Note: the PDK is modified. The flow below ran on IHP SG13G2 with a modified .lib file, in which the cells' delays, pin capacitances and power were randomly rescaled. The results are therefore not those of the original IHP SG13G2. The other PDK files (.lef, .gds, wire RC) are unchanged.

File: config.mk
export PLATFORM = ihp-sg13g2
export DESIGN_NAME = dkong_hiscore_ctrl
export DESIGN_NICKNAME = d
export VERILOG_FILES = /design/src/rtl/dkong_hiscore_ctrl.sv
export SDC_FILE = /design/constraint.sdc
export NUM_CORES = 1
export LEC_CHECK = 0
export BUFFER_PORTS_ARGS = -buffer_cell sg13g2_buf_2
export CORE_MARGIN = 20
export CORE_UTILIZATION = 56
export DETAILED_ROUTE_END_ITERATION = 8
export LIB_FILES = /design/modified/sg13g2_stdcell_typ_1p20V_25C.lib
export PLACE_DENSITY = 0.78
export SLEW_MARGIN = 20
export SYNTH_ARGS = -nofsm -noshare
export SYNTH_HDL_FRONTEND = slang
export SYNTH_SLANG_ARGS = --single-unit
File: constraint.sdc
create_clock -name I_CLK_24576M -period 1.1 [get_ports I_CLK_24576M]
set_input_delay 0.22 -clock I_CLK_24576M [delete_from_list [all_inputs] [get_ports I_CLK_24576M]]
set_output_delay 0.22 -clock I_CLK_24576M [all_outputs]
set_load 0.05 [all_outputs]
File: src/rtl/dkong_hiscore_ctrl.sv
// dkong_hiscore_ctrl -- moves the Donkey Kong hiscore table between game RAM
// and a 64x8 host-side buffer.
//
// Restore: wait for a vblank rising edge, optionally check the table signature,
//          then write buffer[0..LEN-1] into START_ADDR..START_ADDR+LEN-1.
// Save:    read START_ADDR..START_ADDR+LEN-1 into buffer[0..LEN-1] immediately.
// Each byte takes three cycles (X_ADDR, X_WAIT, X_DATA) with the address held;
// a restore write strobes in X_ADDR and a save samples game data in X_DATA.
//
// Optional feature macro: DKONG_HS_SIGCHK_EN
//   defined   -> SIG_A/SIG_B signature check with TIMEOUT_FRAMES give-up and O_ERR
//   undefined -> restore starts on the first vblank rising edge, O_ERR stays 0
//
// Ports:
//   I_CLK_24576M, I_RESET (sync, active high)
//   I_VBLANK                      vertical blank
//   I_RESTORE_REQ, I_SAVE_REQ     one-cycle start pulses (restore wins a tie)
//   O_BUSY, O_DONE, O_ERR         status
//   O_PAUSE                       CPU stall while the game-side port is in use
//   O_HS_*, I_HS_DATA_OUT         game-side hiscore RAM port
//   I_NV_ADDR/WR/DATA, O_NV_DATA  host-side buffer port (1-cycle read latency)
module dkong_hiscore_ctrl #(
  parameter logic [15:0] START_ADDR     = 16'h6100,
  parameter int          LEN            = 64,
  parameter logic [7:0]  SIG_FIRST      = 8'h00,
  parameter logic [7:0]  SIG_LAST       = 8'h00,
  parameter int          TIMEOUT_FRAMES = 255
) (
  input  logic        I_CLK_24576M,
  input  logic        I_RESET,
  input  logic        I_VBLANK,
  input  logic        I_RESTORE_REQ,
  input  logic        I_SAVE_REQ,
  output logic        O_BUSY,
  output logic        O_DONE,
  output logic        O_ERR,
  output logic        O_PAUSE,
  output logic [15:0] O_HS_ADDRESS,
  output logic [7:0]  O_HS_DATA_IN,
  input  logic [7:0]  I_HS_DATA_OUT,
  output logic        O_HS_WRITE,
  output logic        O_HS_ACCESS,
  input  logic [5:0]  I_NV_ADDR,
  input  logic        I_NV_WR,
  input  logic [7:0]  I_NV_DATA,
  output logic [7:0]  O_NV_DATA
);

  localparam logic [2:0] S_IDLE    = 3'd0;
  localparam logic [2:0] S_WAIT_VB = 3'd1;
`ifdef DKONG_HS_SIGCHK_EN
  localparam logic [2:0] S_SIG_A   = 3'd2;
  localparam logic [2:0] S_SIG_B   = 3'd3;
`endif
  localparam logic [2:0] S_X_ADDR  = 3'd4;
  localparam logic [2:0] S_X_WAIT  = 3'd5;
  localparam logic [2:0] S_X_DATA  = 3'd6;
  localparam logic [2:0] S_DONE    = 3'd7;

  localparam logic [5:0] LAST_IDX = 6'(LEN - 1);

  logic [2:0] state;
  logic       is_save;
  logic [5:0] idx;
  logic       vb_q;
  logic       err_q;
  logic [7:0] buffer [0:63];
  logic [7:0] nv_q;
  logic       vb_rise;
  logic       xfer;
  logic       sig_st;

  assign vb_rise = I_VBLANK & ~vb_q;

`ifdef DKONG_HS_SIGCHK_EN
  logic [15:0] frame_cnt;
  logic        sig_a_ok;
  assign sig_st = (state == S_SIG_A) || (state == S_SIG_B);
`else
  logic unused_cfg;
  assign unused_cfg = ^{SIG_FIRST, SIG_LAST, 32'(TIMEOUT_FRAMES)};
  assign sig_st     = 1'b0;
`endif

  always_ff @(posedge I_CLK_24576M) begin
    if (I_RESET) begin
      state   <= S_IDLE;
      is_save <= 1'b0;
      idx     <= '0;
      err_q   <= 1'b0;
      vb_q    <= 1'b0;
`ifdef DKONG_HS_SIGCHK_EN
      frame_cnt <= '0;
      sig_a_ok  <= 1'b0;
`endif
    end else begin
      vb_q <= I_VBLANK;
      case (state)
        S_IDLE: begin
          if (I_RESTORE_REQ) begin
            state   <= S_WAIT_VB;
            is_save <= 1'b0;
            idx     <= '0;
            err_q   <= 1'b0;
`ifdef DKONG_HS_SIGCHK_EN
            frame_cnt <= '0;
`endif
          end else if (I_SAVE_REQ) begin
            state   <= S_X_ADDR;
            is_save <= 1'b1;
            idx     <= '0;
            err_q   <= 1'b0;
          end
        end
        S_WAIT_VB: begin
          if (vb_rise) begin
`ifdef DKONG_HS_SIGCHK_EN
            frame_cnt <= frame_cnt + 16'd1;
            state     <= S_SIG_A;
`else
            state     <= S_X_ADDR;
`endif
          end
        end
`ifdef DKONG_HS_SIGCHK_EN
        S_SIG_A: begin
          sig_a_ok <= (I_HS_DATA_OUT == SIG_FIRST);
          state    <= S_SIG_B;
        end
        S_SIG_B: begin
          if (sig_a_ok && (I_HS_DATA_OUT == SIG_LAST)) begin
            state <= S_X_ADDR;
          end else if (frame_cnt >= 16'(TIMEOUT_FRAMES)) begin
            // gave up: finish without ever touching game RAM
            err_q <= 1'b1;
            state <= S_DONE;
          end else begin
            state <= S_WAIT_VB;
          end
        end
`endif
        S_X_ADDR: state <= S_X_WAIT;
        S_X_WAIT: state <= S_X_DATA;
        S_X_DATA: begin
          if (idx == LAST_IDX) begin
            state <= S_DONE;
          end else begin
            idx   <= idx + 6'd1;
            state <= S_X_ADDR;
          end
        end
        S_DONE:  state <= S_IDLE;
        default: state <= S_IDLE;
      endcase
    end
  end

  // Buffer is deliberately outside reset so host data survives a game reset.
  // Save data has priority; host writes are only honoured while idle.
  always_ff @(posedge I_CLK_24576M) begin
    if (state == S_X_DATA && is_save) begin
      buffer[idx] <= I_HS_DATA_OUT;
    end else if (I_NV_WR && state == S_IDLE) begin
      buffer[I_NV_ADDR] <= I_NV_DATA;
    end
    nv_q <= buffer[I_NV_ADDR];
  end

  assign xfer = (state == S_X_ADDR) || (state == S_X_WAIT) || (state == S_X_DATA);

  always_comb begin
    O_HS_ADDRESS = '0;
`ifdef DKONG_HS_SIGCHK_EN
    if (state == S_SIG_A) O_HS_ADDRESS = START_ADDR;
    if (state == S_SIG_B) O_HS_ADDRESS = START_ADDR + 16'(LEN - 1);
`endif
    if (xfer) O_HS_ADDRESS = START_ADDR + {10'd0, idx};
  end

  assign O_HS_DATA_IN = (xfer && !is_save) ? buffer[idx] : 8'h00;
  assign O_HS_WRITE   = (state == S_X_ADDR) && !is_save;
  assign O_HS_ACCESS  = xfer || sig_st;
  assign O_PAUSE      = O_HS_ACCESS;
  assign O_BUSY       = (state != S_IDLE);
  assign O_DONE       = (state == S_DONE);
  assign O_ERR        = err_q;
  assign O_NV_DATA    = nv_q;

endmodule

File: ihp-sg13g2_excerpts/config.mk
# Some lines of ihp-sg13g2/config.mk
# The design's config.mk overrides what is set with ?=.
export DONT_USE_CELLS += \
sg13g2_lgcp_1 \
sg13g2_sighold \
sg13g2_slgcp_1 \
sg13g2_dfrbp_2
export MIN_ROUTING_LAYER    ?= Metal2
export MAX_ROUTING_LAYER    ?= Metal5
File: ihp-sg13g2_excerpts/tech.lef
# Some lines of ihp-sg13g2/lef/sg13g2_tech.lef
LAYER Metal2
  TYPE ROUTING ;
  DIRECTION VERTICAL ;
  PITCH 0.48 ;
  WIDTH 0.20 ;
END Metal2
LAYER Metal3
  TYPE ROUTING ;
  DIRECTION HORIZONTAL ;
  PITCH 0.42 ;
  WIDTH 0.20 ;
END Metal3
LAYER Metal4
  TYPE ROUTING ;
  DIRECTION VERTICAL ;
  PITCH 0.48 ;
  WIDTH 0.20 ;
END Metal4
LAYER Metal5
  TYPE ROUTING ;
  DIRECTION HORIZONTAL ;
  PITCH 0.42 ;
  WIDTH 0.20 ;
END Metal5
# Some lines of ihp-sg13g2/lef/sg13g2_stdcell.lef
SITE CoreSite
  CLASS CORE ;
  SIZE 0.48 BY 3.78 ;
END CoreSite
File: ihp-sg13g2_excerpts/setRC.tcl
# Some lines of ihp-sg13g2/setRC.tcl
# Resistance in kohm and capacitance in pF, per um of wire. Final timing uses extracted values instead.
set_layer_rc -layer Metal2 -resistance 2.53519E-03 -capacitance 1.69121E-04
set_layer_rc -layer Metal3 -resistance 1.54329E-03 -capacitance 1.82832E-04
set_layer_rc -layer Metal4 -resistance 6.31424E-04 -capacitance 1.66454E-04
set_layer_rc -layer Metal5 -resistance 6.84051E-04 -capacitance 8.57431E-05
set_wire_rc -signal -resistance 2.07259E-03 -capacitance 1.73072E-04
set_wire_rc -clock -resistance 2.48603E-03 -capacitance 1.44812E-04
File: ihp-sg13g2_excerpts/modified/cells.lib
/* modified .lib: these are not the original PDK's values */
/* An excerpt, not the whole library; the values are the modified ones that the flow read. It holds,
   for a selection of cell families, the type with the most instances after synthesis of run 1. It
   also covers part of the worst setup path after layout of run 1. Delay tables are given for some
   arcs of that path, cut to the rows and columns near its slews and loads. Of an arc's conditions,
   only those that set its delay on the path are kept. Further tables are examples, with their first
   few index points only. Other cells, attributes and tables are omitted. */
/* /design/modified/sg13g2_stdcell_typ_1p20V_25C.lib (modified) */
library (sg13g2_stdcell_typ_1p20V_25C) {
  delay_model : table_lookup;
  capacitive_load_unit (1,pf);
  leakage_power_unit : "1pW";
  time_unit : "1ns";
  voltage_unit : "1V";
  input_threshold_pct_fall : 50;
  input_threshold_pct_rise : 50;
  nom_voltage : 1.2;
  output_threshold_pct_fall : 50;
  output_threshold_pct_rise : 50;
  slew_lower_threshold_pct_fall : 20;
  slew_lower_threshold_pct_rise : 20;
  slew_upper_threshold_pct_fall : 80;
  slew_upper_threshold_pct_rise : 80;
  power_lut_template (POWER_7x7ds1) {
    variable_1 : input_transition_time;
    variable_2 : total_output_net_capacitance;
  }
  lu_table_template (TIMING_DELAY_7x7ds1) {
    variable_1 : input_net_transition;
    variable_2 : total_output_net_capacitance;
  }
  power_lut_template (passive_POWER_7x1ds1) {
    variable_1 : input_transition_time;
  }
  cell (sg13g2_a21o_2) {
    area : 14.5152;
    pin (X) {
      direction : "output";
      function : "((A1*A2)+B1)";
      timing () {
        related_pin : "B1";
        timing_sense : positive_unate;
        timing_type : combinational;
        when : "(A1 * !A2)";
        cell_fall (TIMING_DELAY_7x7ds1) {
          index_1 ("0.0186, 0.0966");
          index_2 ("0.001, 0.0468");
          values ( \
            "0.0659729, 0.110002", \
            "0.0854664, 0.129684" \
          );
        }
      }
    }
    pin (A1) {
      direction : "input";
      capacitance : 0.00266683;
    }
    pin (A2) {
      direction : "input";
      capacitance : 0.00266099;
    }
    pin (B1) {
      direction : "input";
      capacitance : 0.00252865;
    }
  }
  cell (sg13g2_a22oi_1) {
    area : 10.8486;
    cell_leakage_power : 155.529;
    pin (Y) {
      direction : "output";
      function : "!((A1*A2)+(B1*B2))";
    }
    pin (A1) {
      direction : "input";
      capacitance : 0.00285532;
    }
    pin (A2) {
      direction : "input";
      capacitance : 0.00284803;
    }
    pin (B1) {
      direction : "input";
      capacitance : 0.00279484;
    }
    pin (B2) {
      direction : "input";
      capacitance : 0.00277416;
    }
  }
  cell (sg13g2_and2_1) {
    area : 9.072;
    cell_leakage_power : 130.73;
    pin (X) {
      direction : "output";
      function : "(A*B)";
    }
    pin (A) {
      direction : "input";
      capacitance : 0.00259341;
    }
    pin (B) {
      direction : "input";
      capacitance : 0.00258684;
    }
  }
  cell (sg13g2_and4_2) {
    area : 16.3296;
    pin (X) {
      direction : "output";
      function : "(A*B*C*D)";
      timing () {
        related_pin : "A";
        timing_sense : positive_unate;
        timing_type : combinational;
        cell_fall (TIMING_DELAY_7x7ds1) {
          index_1 ("0.0186, 0.0966, 0.174, 0.3294");
          index_2 ("0.001, 0.0468");
          values ( \
            "0.0727676, 0.135862", \
            "0.11075, 0.174827", \
            "0.137024, 0.203477", \
            "0.175561, 0.246845" \
          );
        }
      }
    }
    pin (A) {
      direction : "input";
      capacitance : 0.00242114;
    }
    pin (B) {
      direction : "input";
      capacitance : 0.00254243;
    }
    pin (C) {
      direction : "input";
      capacitance : 0.0025402;
    }
    pin (D) {
      direction : "input";
      capacitance : 0.00254704;
    }
  }
  cell (sg13g2_buf_1) {
    area : 7.2576;
    pin (X) {
      direction : "output";
      function : "A";
      timing () {
        related_pin : "A";
        timing_sense : positive_unate;
        timing_type : combinational;
        cell_rise (TIMING_DELAY_7x7ds1) {
          index_1 ("0.0186, 0.0966");
          index_2 ("0.001, 0.0234");
          values ( \
            "0.0422458, 0.0980178", \
            "0.0705282, 0.126844" \
          );
        }
      }
    }
    pin (A) {
      direction : "input";
      capacitance : 0.00242183;
    }
  }
  cell (sg13g2_buf_2) {
    area : 9.072;
    cell_leakage_power : 147.051;
    pin (X) {
      direction : "output";
      function : "A";
      internal_power () {
        related_pin : "A";
        rise_power (POWER_7x7ds1) {
          index_1 ("0.0186, 0.0966");
          index_2 ("0.001, 0.0468");
          values ( \
            "0.00932501, 0.0102713", \
            "0.00907086, 0.00977702" \
          );
        }
      }
    }
    pin (A) {
      direction : "input";
      capacitance : 0.00280261;
    }
  }
  cell (sg13g2_dfrbpq_1) {
    area : 48.9888;
    cell_leakage_power : 428.833;
    pin (Q) {
      direction : "output";
      function : "IQ";
    }
    pin (CLK) {
      direction : "input";
      capacitance : 0.00235423;
      internal_power () {
        rise_power (passive_POWER_7x1ds1) {
          index_1 ("0.0186, 0.0966");
          values ( \
            "0.0079537, 0.00767556" \
          );
        }
      }
    }
    pin (D) {
      direction : "input";
      capacitance : 0.00120668;
    }
    pin (RESET_B) {
      direction : "input";
      capacitance : 0.00432366;
    }
    ff (IQ,IQN) {
      clear : "RESET_B'";
      clocked_on : "CLK";
      next_state : "D";
    }
  }
  cell (sg13g2_dfrbpq_2) {
    area : 50.8032;
    pin (Q) {
      direction : "output";
      function : "IQ";
      timing () {
        related_pin : "CLK";
        timing_sense : non_unate;
        timing_type : rising_edge;
        cell_rise (TIMING_DELAY_7x7ds1) {
          index_1 ("0.0186, 0.0966");
          index_2 ("0.001, 0.0468, 0.078");
          values ( \
            "0.147382, 0.210536, 0.248868", \
            "0.180425, 0.243571, 0.281874" \
          );
        }
      }
    }
    pin (CLK) {
      direction : "input";
      capacitance : 0.0023622;
    }
    pin (D) {
      direction : "input";
      capacitance : 0.00120979;
    }
    pin (RESET_B) {
      direction : "input";
      capacitance : 0.00436111;
    }
    ff (IQ,IQN) {
      clear : "RESET_B'";
      clocked_on : "CLK";
      next_state : "D";
    }
  }
  cell (sg13g2_inv_1) {
    area : 5.4432;
    cell_leakage_power : 68.0435;
    pin (Y) {
      direction : "output";
      function : "!(A)";
      timing () {
        related_pin : "A";
        timing_sense : negative_unate;
        timing_type : combinational;
        cell_rise (TIMING_DELAY_7x7ds1) {
          index_1 ("0.0186, 0.0966");
          index_2 ("0.001, 0.0234, 0.039");
          values ( \
            "0.0143953, 0.0594278, 0.0896959", \
            "0.0278834, 0.0891653, 0.120639" \
          );
        }
      }
    }
    pin (A) {
      direction : "input";
      capacitance : 0.0030395;
    }
  }
  cell (sg13g2_mux2_1) {
    area : 18.144;
    cell_leakage_power : 189.681;
    pin (X) {
      direction : "output";
      function : "(!S*A0)+(S*A1)";
      internal_power () {
        related_pin : "S";
        rise_power (POWER_7x7ds1) {
          index_1 ("0.0186, 0.0966");
          index_2 ("0.001, 0.0234, 0.039");
          values ( \
            "0.00880447, 0.00917365, 0.00920032", \
            "0.00871587, 0.00906633, 0.00912298" \
          );
        }
      }
    }
    pin (A0) {
      direction : "input";
      capacitance : 0.00269713;
    }
    pin (A1) {
      direction : "input";
      capacitance : 0.00279807;
    }
    pin (S) {
      direction : "input";
      capacitance : 0.0048988;
    }
  }
  cell (sg13g2_mux4_1) {
    area : 38.1024;
    pin (X) {
      direction : "output";
      function : "(A0*(!S0*!S1))+(A1*(S0*!S1))+(A2*(!S0*S1))+(A3*(S0*S1))";
      timing () {
        related_pin : "S0";
        timing_sense : negative_unate;
        timing_type : combinational;
        when : "(A2 * !A3 * S1)";
        cell_fall (TIMING_DELAY_7x7ds1) {
          index_1 ("0.0186, 0.0966, 0.174");
          index_2 ("0.001, 0.0234");
          values ( \
            "0.113004, 0.159952", \
            "0.135968, 0.182834", \
            "0.150617, 0.197432" \
          );
        }
      }
    }
    pin (A0) {
      direction : "input";
      capacitance : 0.00269893;
    }
    pin (A1) {
      direction : "input";
      capacitance : 0.00267695;
    }
    pin (A2) {
      direction : "input";
      capacitance : 0.00269762;
    }
    pin (A3) {
      direction : "input";
      capacitance : 0.00275753;
    }
    pin (S0) {
      direction : "input";
      capacitance : 0.00800132;
    }
    pin (S1) {
      direction : "input";
      capacitance : 0.00486751;
    }
  }
  cell (sg13g2_nand2_1) {
    area : 7.2576;
    pin (Y) {
      direction : "output";
      function : "!(A*B)";
      timing () {
        related_pin : "B";
        timing_sense : negative_unate;
        timing_type : combinational;
        cell_rise (TIMING_DELAY_7x7ds1) {
          index_1 ("0.0186, 0.0966");
          index_2 ("0.001, 0.0234");
          values ( \
            "0.0248904, 0.0848228", \
            "0.0491024, 0.125465" \
          );
        }
      }
    }
    pin (A) {
      direction : "input";
      capacitance : 0.00256848;
    }
    pin (B) {
      direction : "input";
      capacitance : 0.00265053;
    }
  }
  cell (sg13g2_nand3_1) {
    area : 9.072;
    cell_leakage_power : 90.6722;
    pin (Y) {
      direction : "output";
      function : "!(A*B*C)";
    }
    pin (A) {
      direction : "input";
      capacitance : 0.002563;
    }
    pin (B) {
      direction : "input";
      capacitance : 0.00267845;
    }
    pin (C) {
      direction : "input";
      capacitance : 0.00265146;
    }
  }
  cell (sg13g2_nor2b_1) {
    area : 9.072;
    cell_leakage_power : 200.597;
    pin (Y) {
      direction : "output";
      function : "!(A+!B_N)";
      timing () {
        related_pin : "A";
        timing_sense : negative_unate;
        timing_type : combinational;
        cell_rise (TIMING_DELAY_7x7ds1) {
          index_1 ("0.0186, 0.0966");
          index_2 ("0.001, 0.0234");
          values ( \
            "0.028964, 0.137832", \
            "0.0477684, 0.166755" \
          );
        }
      }
    }
    pin (A) {
      direction : "input";
      capacitance : 0.00251419;
    }
    pin (B_N) {
      direction : "input";
      capacitance : 0.0019487;
    }
  }
  cell (sg13g2_o21ai_1) {
    area : 9.072;
    cell_leakage_power : 168.431;
    pin (Y) {
      direction : "output";
      function : "!((A1+A2)*B1)";
      timing () {
        related_pin : "A1";
        timing_sense : negative_unate;
        timing_type : combinational;
        cell_rise (TIMING_DELAY_7x7ds1) {
          index_1 ("0.0186, 0.0966, 0.174");
          index_2 ("0.001, 0.0234");
          values ( \
            "0.0367628, 0.122995", \
            "0.0524416, 0.140818", \
            "0.0626362, 0.156071" \
          );
        }
      }
    }
    pin (A1) {
      direction : "input";
      capacitance : 0.00273096;
    }
    pin (A2) {
      direction : "input";
      capacitance : 0.00270589;
    }
    pin (B1) {
      direction : "input";
      capacitance : 0.0025998;
    }
  }
  cell (sg13g2_or3_1) {
    area : 12.7008;
    cell_leakage_power : 153.623;
    pin (X) {
      direction : "output";
      function : "(A+B+C)";
      timing () {
        related_pin : "A";
        timing_sense : positive_unate;
        timing_type : combinational;
        cell_rise (TIMING_DELAY_7x7ds1) {
          index_1 ("0.0186, 0.0966, 0.174");
          index_2 ("0.001, 0.0234");
          values ( \
            "0.0671387, 0.137485", \
            "0.10966, 0.180416", \
            "0.138569, 0.210461" \
          );
        }
      }
    }
    pin (A) {
      direction : "input";
      capacitance : 0.00228292;
    }
    pin (B) {
      direction : "input";
      capacitance : 0.00222431;
    }
    pin (C) {
      direction : "input";
      capacitance : 0.00211471;
    }
  }
  cell (sg13g2_tiehi) {
    area : 7.2576;
    cell_leakage_power : 88.8411;
    pin (L_HI) {
      direction : "output";
      function : "1";
    }
  }
}
(results with the modified .lib)
The excerpt's cells in the synthesized netlist of run 1 --
Instances and area:
- mux2_1 | count 543, area of all instances 9852.2 sq um
- dfrbpq_1 | count 537, area of all instances 26307.0 sq um
- mux4_1 | count 269, area of all instances 10249.5 sq um
- buf_2 | count 123, area of all instances 1115.9 sq um
- nand3_1 | count 94, area of all instances 852.8 sq um
- buf_1 | count 69, area of all instances 500.8 sq um
- a22oi_1 | count 59, area of all instances 640.1 sq um
- o21ai_1 | count 38, area of all instances 344.7 sq um
- nor2b_1 | count 32, area of all instances 290.3 sq um
- nand2_1 | count 24, area of all instances 174.2 sq um
- and2_1 | count 22, area of all instances 199.6 sq um
- inv_1 | count 16, area of all instances 87.1 sq um
- or3_1 | count 4, area of all instances 50.8 sq um
- tiehi | count 1, area of all instances 7.3 sq um
- other types (17) | count 277, area of all instances 3362.1 sq um
- total | count 2108, area of all instances 54034.2 sq um

Cell delays on the worst setup path of the routed design of run 1 --
Extracted parasitics: loads include the wires, and delays are computed at the effective capacitance, not at the whole load.
Start of the path: kind flip-flop to output port, launch clock arrival 0.2759 ns
Arcs:
- dfrbpq_2 | timing arc CLK -> Q, transitions rise -> rise, wire delay to the input 0.0000 ns, input transition 0.0209 ns, load 0.0274 pF, arc delay 0.1845 ns, arrival at the output 0.4604 ns
- buf_16 | timing arc A -> X, transitions rise -> rise, wire delay to the input 0.0005 ns, input transition 0.0590 ns, load 0.1230 pF, arc delay 0.0833 ns, arrival at the output 0.5442 ns
- buf_16 | timing arc A -> X, transitions rise -> rise, wire delay to the input 0.0018 ns, input transition 0.0376 ns, load 0.0242 pF, arc delay 0.0593 ns, arrival at the output 0.6052 ns
- buf_1 | timing arc A -> X, transitions rise -> rise, wire delay to the input 0.0002 ns, input transition 0.0177 ns, load 0.0110 pF, arc delay 0.0668 ns, arrival at the output 0.6722 ns
- buf_1 | timing arc A -> X, transitions rise -> rise, wire delay to the input 0.0002 ns, input transition 0.0451 ns, load 0.0103 pF, arc delay 0.0750 ns, arrival at the output 0.7474 ns
- mux4_1 | timing arc S0 -> X, transitions rise -> fall, wire delay to the input 0.0000 ns, input transition 0.0431 ns, load 0.0150 pF, arc delay 0.1493 ns, arrival at the output 0.8968 ns
- nand2_1 | timing arc B -> Y, transitions fall -> rise, wire delay to the input 0.0003 ns, input transition 0.0438 ns, load 0.0073 pF, arc delay 0.0511 ns, arrival at the output 0.9481 ns
- nand4_1 | timing arc D -> Y, transitions rise -> fall, wire delay to the input 0.0001 ns, input transition 0.0430 ns, load 0.0095 pF, arc delay 0.1494 ns, arrival at the output 1.0976 ns
- and4_2 | timing arc A -> X, transitions fall -> fall, wire delay to the input 0.0002 ns, input transition 0.1304 ns, load 0.0256 pF, arc delay 0.1568 ns, arrival at the output 1.2546 ns
- a21o_2 | timing arc B1 -> X, transitions fall -> fall, wire delay to the input 0.0009 ns, input transition 0.0542 ns, load 0.0234 pF, arc delay 0.0961 ns, arrival at the output 1.3516 ns
- buf_8 | timing arc A -> X, transitions fall -> fall, wire delay to the input 0.0007 ns, input transition 0.0347 ns, load 0.0530 pF, arc delay 0.0753 ns, arrival at the output 1.4277 ns
At the end point: data arrival time 1.4285 ns, data required time 0.8800 ns, setup slack -0.5485 ns

(results with the modified .lib)
==> out/qor.txt, run 1 <==
Status: finished, violations left
Failing checks: max-fanout violations, negative setup slack
Dpl cells: 3069
Global-route congestion overflow total: 0
Fraction of layout cells with a size suffix above 1: 0.191
Row count: 81
Critical Path AT: 1.43 ns
Yosys Warn Count: 1
Die area: 123000 µm²
TNS Setup: -155.75 ns
Clock power frac: 0.385
Power per cell area: 675 nW/µm²
Total GRT Usage: 0.141
Pleak: 2690 nW
Port Buffers: 57
Least-Margin Pin Slew: 0.243 ns
Hold/Removal Path Class: in2reg
Post-synthesis simple-gate area fraction: 0.0511
Crit. End Element: output pin
Commonest cells post-synth: mux2_1 (543), dfrbpq_1 (537), mux4_1 (269), buf_2 (123), nand3_1 (94)
WHS Path Cells: 2
Post-synthesis mux area share: 0.372
Power Total: 47.9 mW
Setup Slack @ Placement: -0.688 ns
DR iter-0 viols: 2137
RSZ-0062 raised after global routing: yes
Max Root-Sink Buffers: 3
Final Max Tran Viols: 0
GP Congestion: 0.544
IO Pins: 66
Routed length per instance: 44.0 µm
Seq pwr share: 0.455
Worst Path Max Fanout: 7
Die H: 351 µm
Antenna-violating nets left: 0
Clk Latency, worst-skew pair: 0.30 ns
Min-delay src: I_VBLANK
DRT Pass-1 Iters: 5
# Taps: 0
R2r startpoint: state[2]
Vias: 23600
Nets: 3279
Max-Cap Viols: 0
Synth Flop Type: dfrbpq_1
Mapped Cells: 2108
Kind of critical path: reg2out
Starting Density: 0.569
Largest net degree at the start of global routing: 17
CTS tree: built
Clk_skew: 0.0277 ns
Fin crit share: 1.50
DRT Wirelength: 144000 µm
Most frequent cell after synthesis: mux2_1
Setup violators final: 542
Final Hold Viols: 0
Comb pwr share: 0.161
Crit path time final: 1.65 ns
Reg2Reg Setup Slack: -0.39 ns
Drt drc: 0
Reg2reg end: buffer[53][7]
Avg Cell Area, Syn: 25.6 µm²
Cell Int Power: 37.3 mW
Largest family of logic cells by synthesized area: multiplexers
Top cell type's share of synthesized area: 0.487
HPWL after DPL: 101000 µm
Post-synthesis compound-gate area fraction: 0.0315
Die width: 351 µm
CTS Sinks: 537
Startpoint Class: flip-flop
Area growth from synthesis to final layout: 31.5%
Crit path required time: 0.88 ns
H-Tree Depth: 4
Finished Layout Cells: 3263
Ant diodes: 0
Post-route setup slack: -0.548 ns
CTS Buf Count: 85
Top area cells in the synthesized netlist: dfrbpq_1 (49%), mux4_1 (19%), mux2_1 (18%)
Worst reg2reg path depth: 14
Initial antenna violation count: 1
Worst VDD drop: 8.76 mV
Clock transition at path regs: 0.02 ns
Sequential-to-total area share from yosys stat: 0.487
Mapped Area: 54000 µm²
Worst slew margin: 0.903
CTS root buffer: buf_16
#FFs+latches synth: 537
Avg Vias per Cell: 7.23
Area share of xor/xnor cells in the synthesized design: 0
Core area: 94900 µm²
Max-fanout violation count: 1
Post-synthesis cell type count: 31
Fmax: 607 MHz
Vias in the first global route: 22400
Top cell type by total area after synthesis: dfrbpq_1
First-pass GRT wire length: 194000 µm
Switch share: 0.221
Sw power: 10.6 mW
Hold endpoint: vb_q
-- cell families (layout without fill, tap and decap cells) --
kind of cell	count (synthesis)	after routing
AO/OA/AOI/OAI	161	161
buffers and inverters	297	909
flip-flops	537	537
AND/OR/NAND/NOR	299	299
multiplexers	812	812
other	2	545
-- through the flow --
step                       util  hold slack [ns]  area (µm²)
final                     0.748           0.0722       71000
after global routing      0.748           0.0477       71000
after CTS                 0.727           0.0293       69000
after detailed placement  0.666            0.245       63200
after global placement    0.666            0.242       63200
after floorplan               -            0.233       58400
-- worst max-delay path by stage --
stage / startpoint / endpoint
after floorplan: state[1] / O_HS_DATA_IN[5]
after global placement: flip-flop / O_HS_DATA_IN[3]
after detailed placement: flip-flop / O_HS_DATA_IN[3]
after CTS: flip-flop / O_HS_DATA_IN[4]
after global routing: flip-flop / O_HS_DATA_IN[4]
final: flip-flop / O_HS_DATA_IN[6]
-- metal layers --
metal	vias to the layer above	wire length [µm]	track usage
Metal1	10500	-	-
Metal2	11400	72000	0.359
Metal4	51	14600	0.0159
Metal3	1586	56100	0.208
Metal5	-	788	0.000139
-- what timing repair did --
| item | CTS | global route |
|---|---|---|
| setup endpoints to repair | 534 | 534 |
| gates resized for setup | 155 | 146 |
| hold buffers | 0 | 0 |
| setup buffers | 29 | 80 |
| pin swaps | 45 | 72 |
-- layout make-up --
class                      instances  area (µm²)
inverter                          16        98.0
tie                              545        3960
multi-input combinational       1272       24700
sequential                       537       26300
clock buffer                      98        4410
fill                            3327       23900
clock inverter                     1        10.9
timing repair buffer             794       11500
-- placed cells by master, fill, tap and decap left out, types with 16 or more instances in the layout --
master,netlist,final
a21oi_1,37,34
a221oi_1,20,20
a22oi_1,59,59
and2_1,22,17
buf_1,69,323
buf_16,0,130
buf_2,123,127
buf_4,72,92
buf_8,17,220
dfrbpq_1,537,530
mux2_1,543,536
mux4_1,269,269
nand2_1,24,23
nand2b_1,27,25
nand3_1,94,94
nand4_1,16,16
nor2_1,28,23
nor2b_1,32,32
o21ai_1,38,38
tiehi,1,537
-- worst max-delay path, stage by stage (launching register included) --
cell,delay (ns)
dfrbpq_2,0.18
buf_16,0.08
buf_16,0.06
buf_1,0.07
buf_1,0.07
mux4_1,0.15
nand2_1,0.05
nand4_1,0.15
and4_2,0.16
a21o_2,0.10
buf_8,0.08
-- state kept, by name (all words and copies together) (netlist names), named ones only --
register	cells
state	3
is_save	1
buffer	512
O_NV_DATA	8
idx	6
vb_q	1
-- power groups by stage --
stage          logic [mW]  clock network, mW  registers (mW)
2_1_floorplan        4.22                  0            21.6
3_3_place_gp         6.54                  0            21.7
3_5_place_dp         6.67                  0            21.8
4_1_cts              7.10               18.3            21.7
5_1_grt              8.04               19.1            21.9
6_report             7.70               18.4            21.8
No activity file was read; power rests on OpenSTA's default activity.
==> run 2, diff against run 1 <==
PLACE_DENSITY = default   (was 0.78)
PLACE_DENSITY_LB_ADDON = 0.25   (was default)
(results with the modified .lib)
==> run 2 against run 1 <==
Net effect:
- the flow still finishes with violations (max-fanout violations, negative setup slack)
- cell count increased by 1.0%
- clock power about the same
- count of clock-buffer cells in the layout unchanged
- total power is 0.37% higher
- cell area increased by 0.76%
- via count is 2.7% lower
- register-to-register slack barely moved
- flip-flop and latch count unchanged
- global-route usage increased by 0.11 points
- non-clock buffer count rose by 33
- critical path type unchanged
- critical endpoint is now O_HS_DATA_IN[5]
- largest cell class unchanged
- highest routed layer unchanged
==> out/qor.txt, run 2 (synthesis results as in run 1) <==
CTS tree: built (unchanged)
Setup Slack @ Placement: -0.393 ns (was -0.688 ns)
Failing checks: max-fanout violations, negative setup slack (unchanged)
Startpoint Class: flip-flop (unchanged)
# Taps: 0 (unchanged)
Comb pwr share: 0.165 (was 0.161)
Routed length per instance: 42.3 µm (was 44.0 µm)
Area growth from synthesis to final layout: 32.5% (was 31.5%)
Crit path time final: 1.71 ns (was 1.65 ns)
Hold buffer count at CTS: 0 (unchanged)
Seq pwr share: 0.451 (was 0.455)
Antenna-violating nets left: 0 (unchanged)
HPWL after DPL: 103000 µm (was 101000 µm)
Sw power: 10.5 mW (was 10.6 mW)
Max Root-Sink Buffers: 3 (unchanged)
Switch share: 0.218 (was 0.221)
Max reg flops: 512 (unchanged)
Power per cell area: 672 nW/µm² (was 675 nW/µm²)
Final Max Tran Viols: 0 (unchanged)
CTS Buf Count: 85 (unchanged)
Max-Cap Viols: 0 (unchanged)
Row count: 81 (unchanged)
Largest net degree at the start of global routing: 17 (unchanged)
Clock transition at path regs: 0.02 ns (about the same)
R2r startpoint: state[1] (was state[2])
Cell area after placement: 63500 µm² (was 63200 µm²)
Top reg by flops: buffer (unchanged)
Worst Path Max Fanout: 8 (was 7)
H-Tree Depth: 4 (unchanged)
First-pass GRT wire length: 194000 µm (about the same)
Pleak: 2620 nW (was 2690 nW)
DRT Pass-1 Iters: 5 (unchanged)
Fin crit share: 1.55 (was 1.50)
Post-route setup slack: -0.607 ns (was -0.548 ns)
Worst VDD drop: 30.2 mV (was 8.76 mV)
Die area: 123000 µm² (unchanged)
CTS root buffer: buf_16 (unchanged)
Fraction of layout cells with a size suffix above 1: 0.197 (was 0.191)
Kind of critical path: reg2out (unchanged)
CTS Sinks: 537 (unchanged)
DR iter-0 viols: 2015 (was 2137)
Worst slew margin: 0.872 (was 0.903)
Fmax: 586 MHz (was 607 MHz)
Reg2Reg Setup Slack: -0.38 ns (was -0.39 ns)
Most frequent cells in the layout: tiehi (537), mux2_1 (537), dfrbpq_1 (531) (was tiehi (537), mux2_1 (536), dfrbpq_1 (530))
Clk_skew: 0.0240 ns (was 0.0277 ns)
RSZ-0062 raised after global routing: yes (unchanged)
Ant diodes: 0 (unchanged)
Nets: 3312 (was 3279)
Initial antenna violation count: 1 (unchanged)
Crit path required time: 0.88 ns (about the same)
Global-route congestion overflow total: 0 (unchanged)
Vias: 23000 (was 23600)
DRT Wirelength: 139000 µm (was 144000 µm)
Avg Vias per Cell: 6.97 (was 7.23)
Min-delay src: I_VBLANK (unchanged)
Status: finished, violations left (unchanged)
Drt drc: 0 (unchanged)
Power Total: 48.1 mW (was 47.9 mW)
GP Congestion: 0.574 (was 0.544)
Setup violators final: 537 (was 542)
Post-route cell area: 71600 µm² (was 71000 µm²)
Least-Margin Pin Slew: 0.322 ns (was 0.243 ns)
Starting Density: 0.569 (unchanged)
Max-fanout violation count: 1 (unchanged)
Final Hold Viols: 0 (unchanged)
Core area: 94900 µm² (unchanged)
Die width: 351 µm (unchanged)
Port Buffers: 57 (unchanged)
Vias in the first global route: 22700 (was 22400)
Hold/Removal Path Class: in2reg (unchanged)
Final design utilization: 0.754 (was 0.748)
Critical Path AT: 1.49 ns (was 1.43 ns)
Crit. End Element: output pin (unchanged)
Clock power frac: 0.384 (was 0.385)
IO Pins: 66 (unchanged)
Total GRT Usage: 0.142 (was 0.141)
Cell Int Power: 37.6 mW (was 37.3 mW)
Die H: 351 µm (unchanged)
Clk Latency, worst-skew pair: 0.30 ns (about the same)
[run 2: cell types whose count changed in the layout (fill, tap and decap cells not counted), moves of 3 or more]
| cell | previous run | this run |
|---|---|---|
| a21oi_1 | 34 | 37 |
| buf_4 | 92 | 108 |
| buf_2 | 127 | 150 |
| a21oi_2 | 3 | 0 |
| nor3_1 | 14 | 17 |
| nor3_2 | 6 | 3 |
| nand2_1 | 23 | 20 |
| buf_8 | 220 | 203 |
| nand2_2 | 1 | 4 |
| buf_16 | 130 | 142 |
[run 2: path summary, 6_finish.rpt]
kind / to / cells past startpoint
setup reg to reg: buffer[18][1] / 12
setup / recovery: O_HS_DATA_IN[5] / 9
hold reg to reg: buffer[51][2] / 1
hold / removal: vb_q / 2
[run 2: layout make-up]
class	count	area, µm²
clock buffer	98	4410
clock inverter	1	10.9
fill	3387	23400
inverter	16	92.5
multi-input combinational	1272	24700
sequential	537	26300
tie	545	3960
timing repair buffer	827	12100
[run 2: what timing repair did]
| item | CTS | global route |
|---|---|---|
| setup buffers | 45 | 72 |
| hold endpoints to repair | 0 | 0 |
| setup endpoints to repair | 534 | 537 |
| gates resized for setup | 233 | 121 |
| pin swaps | 52 | 52 |
[run 2: critical path, cell delays in order (launching register included)]
cell and delay [ns]:
dfrbpq_2 0.20, buf_8 0.09, buf_4 0.11, buf_1 0.10, mux4_1 0.10, mux4_1 0.11, nand4_1 0.03, nand4_1 0.25
buf_4 0.14, buf_16 0.07
[run 2: per-stage QoR]
step	setup TNS, ns	cells	hold slack (ns)
3_3_place_gp	-83.80	3107	0.242
5_1_grt	-176.55	3296	0.00606
6_report	-155.93	3296	0.0691
3_5_place_dp	-93.99	3107	0.244
2_1_floorplan	-1.10	2651	0.233
4_1_cts	-87.12	3246	0.0108
[run 2: metal layers]
layer   up-vias  wire (µm)  GRT usage
Metal5        -        802    0.00222
Metal4       39      11200     0.0178
Metal3     1239      57600      0.214
Metal2    11100      69800      0.351
Metal1    10600          -          -
[run 2: power groups by stage]
stage	sequential [mW]	clock, mW	combinational, mW
after floorplan	21.6	0	4.22
after global placement	21.7	0	6.61
after detailed placement	21.8	0	6.75
after CTS	21.7	18.4	7.48
after global routing	21.8	19.1	8.31
final	21.7	18.5	7.92
==> run 3, diff against run 2 <==
CAP_MARGIN = 15   (was default)
CORE_ASPECT_RATIO = 2   (was default)
CORE_UTILIZATION = 62   (was 56)
clock period = 1.9 ns   (was 1.1 ns; I/O delays follow)
(results with the modified .lib)
==> run 3 against run 2 <==
Net effect:
- the flow finishes with violations (max-fanout violations)
- worst hold slack better by 0.16 ns
- clock power decreased by 43%
- non-clock buffer count is 408 lower
- register-to-register slack improved by 0.55 ns
- largest cell class unchanged
==> out/qor.txt, run 3 (synthesis results as in run 1) <==
Max reg flops: 512 (unchanged)
Least-Margin Pin Slew: 0.740 ns (was 0.322 ns)
Most common cell after layout, fill and taps aside: mux2_1
Starting Density: 0.630 (was 0.569)
CTS Sinks: 537 (unchanged)
Worst VDD drop: 15.5 mV (was 30.2 mV)
Total GRT Usage: 0.148 (was 0.142)
Vias in the first global route: 21000 (was 22700)
Max-fanout violation count: 1 (unchanged)
Power Total: 26.8 mW (was 48.1 mW)
Largest net degree at the start of global routing: 17 (unchanged)
Pleak: 2360 nW (was 2620 nW)
HPWL after DPL: 100000 µm (was 103000 µm)
WL Metal4: 14100 µm (was 11200 µm)
Nets: 2904 (was 3312)
Setup violators final: 0 (was 537)
Hold/Removal Path Class: in2reg (unchanged)
Power per cell area: 421 nW/µm² (was 672 nW/µm²)
Core area: 85800 µm² (was 94900 µm²)
Die H: 458 µm (was 351 µm)
Final Max Tran Viols: 0 (unchanged)
Initial antenna violation count: 0 (was 1)
Reg2Reg Setup Slack: 0.17 ns (was -0.38 ns)
First-pass GRT wire length: 184000 µm (was 194000 µm)
Status: finished, violations left (unchanged)
Fmax: 551 MHz
GP Congestion: 0.575 (was 0.574)
Routed length per instance: 45.1 µm (was 42.3 µm)
DRT Metal2 WL: 69600 µm (was 69800 µm)
Worst Path Max Fanout: 8 (unchanged)
Failing checks: max-fanout violations (was max-fanout violations, negative setup slack)
Crit path required time: 1.52 ns (was 0.88 ns)
Ant diodes: 0 (unchanged)
Port Buffers: 57 (unchanged)
Most frequent cells in the layout: mux2_1 (542), tiehi (537), dfrbpq_1 (533) (was tiehi (537), mux2_1 (537), dfrbpq_1 (531))
DRT Pass-1 Iters: 5 (unchanged)
Worst slew margin: 0.705 (was 0.872)
CTS root buffer: buf_16 (unchanged)
Max Root-Sink Buffers: 3 (unchanged)
RSZ-0062 raised after global routing: yes (unchanged)
Metal3 wire len: 46100 µm (was 57600 µm)
Vias: 21300 (was 23000)
Startpoint Class: flip-flop (unchanged)
Max-Cap Viols: 0 (unchanged)
Fraction of layout cells with a size suffix above 1: 0.110 (was 0.197)
Die width: 249 µm (was 351 µm)
Avg Vias per Cell: 7.39 (was 6.97)
TNS Setup: 0 ns (was -155.93 ns)
Top reg by flops: buffer (unchanged)
H-Tree Depth: 4 (unchanged)
Crit path time final: 1.81 ns
Clk_skew: 0.00785 ns (was 0.0240 ns)
Die area: 114000 µm² (was 123000 µm²)
Final Hold Viols: 0 (unchanged)
Clk Latency, worst-skew pair: 0.28 ns (was 0.30 ns)
Area growth from synthesis to final layout: 17.7% (was 32.5%)
Global-route congestion overflow total: 0 (unchanged)
CTS Buf Count: 85 (unchanged)
IO Pins: 66 (unchanged)
Row count: 109 (was 81)
Critical Path AT: 1.43 ns (was 1.49 ns)
Kind of critical path: reg2out (unchanged)
Fin crit share: 0.955
Drt drc: 0 (unchanged)
# Taps: 0 (unchanged)
Clock transition at path regs: 0.02 ns (about the same)
DR iter-0 viols: 1950 (was 2015)
CTS tree: built (unchanged)
Hold buffer count at CTS: 0 (unchanged)
Crit. End Element: output pin (unchanged)
Antenna-violating nets left: 0 (unchanged)
DRT Wirelength: 130000 µm (was 139000 µm)
## run 3: cell count changes in the layout (fill, tap and decap cells not counted), moves of 5 or more
cell / change
buf_8: -172
buf_4: -77
nor2_2: -5
mux2_1: +5
buf_16: -41
mux2_2: -5
buf_2: -14
nor2_1: +5
buf_1: -104
## run 3: report_power, final
part | switching (mW) | internal [mW]
clock network | 3.51 | 7.12
registers | 0.566 | 12.1
logic | 1.72 | 1.75
## run 3: worst max-delay path: stages, from the launching register on
cell	delay, ns
dfrbpq_2	0.22
buf_2	0.10
buf_8	0.07
buf_4	0.11
buf_2	0.12
mux4_1	0.07
nand2_1	0.05
nand3_1	0.07
nand4_1	0.13
o21ai_1	0.07
buf_2	0.15
## run 3: timing repair
item / in CTS / in global routing
endpoints found under the setup margin: 8 / 8
setup buffers: 0 / 6
resized for setup: 47 / 49
pin swaps: 2 / 6
## run 3: through the flow
stage | instance area [µm²] | setup slack, ns | hold slack [ns] | std cells | util
finish | 63600 | 0.0850 | 0.233 | 2888 | 0.741
global route | 63600 | -0.0230 | 0.164 | 2888 | 0.741
CTS | 63200 | -0.00642 | 0.179 | 2882 | 0.737
detailed placement | 58600 | 0.0731 | 0.245 | 2783 | 0.682
global placement | 58600 | 0.151 | 0.242 | 2783 | 0.682
floorplan | 58000 | 0.212 | 0.233 | 2651 | -
## run 3: final timing paths
kind | startpoint | depth (start not counted) | endpoint
worst max-delay path | flip-flop | 10 | O_HS_DATA_IN[1]
worst min-delay path | I_VBLANK | 2 | vb_q
worst max register to register | state[0] | 6 | buffer[24][3]
worst min register to register | buffer[50][6] | 1 | buffer[50][6]
## run 3: area by class of cell
type | instances | area [µm²]
tie | 545 | 3960
inverter | 16 | 90.7
sequential | 537 | 26300
clock buffer | 98 | 4410
timing repair buffer | 419 | 4170
clock inverter | 1 | 10.9
fill | 3226 | 22200
multi-input combinational | 1272 | 24600
## run 3: metal layers
metal	global-route usage	vias to the layer above	share of wire
Metal5	0.000457	-	0.0027
Metal4	0.0296	32	0.11
Metal3	0.184	1164	0.35
Metal2	0.405	10400	0.54
Metal1	-	9746	-
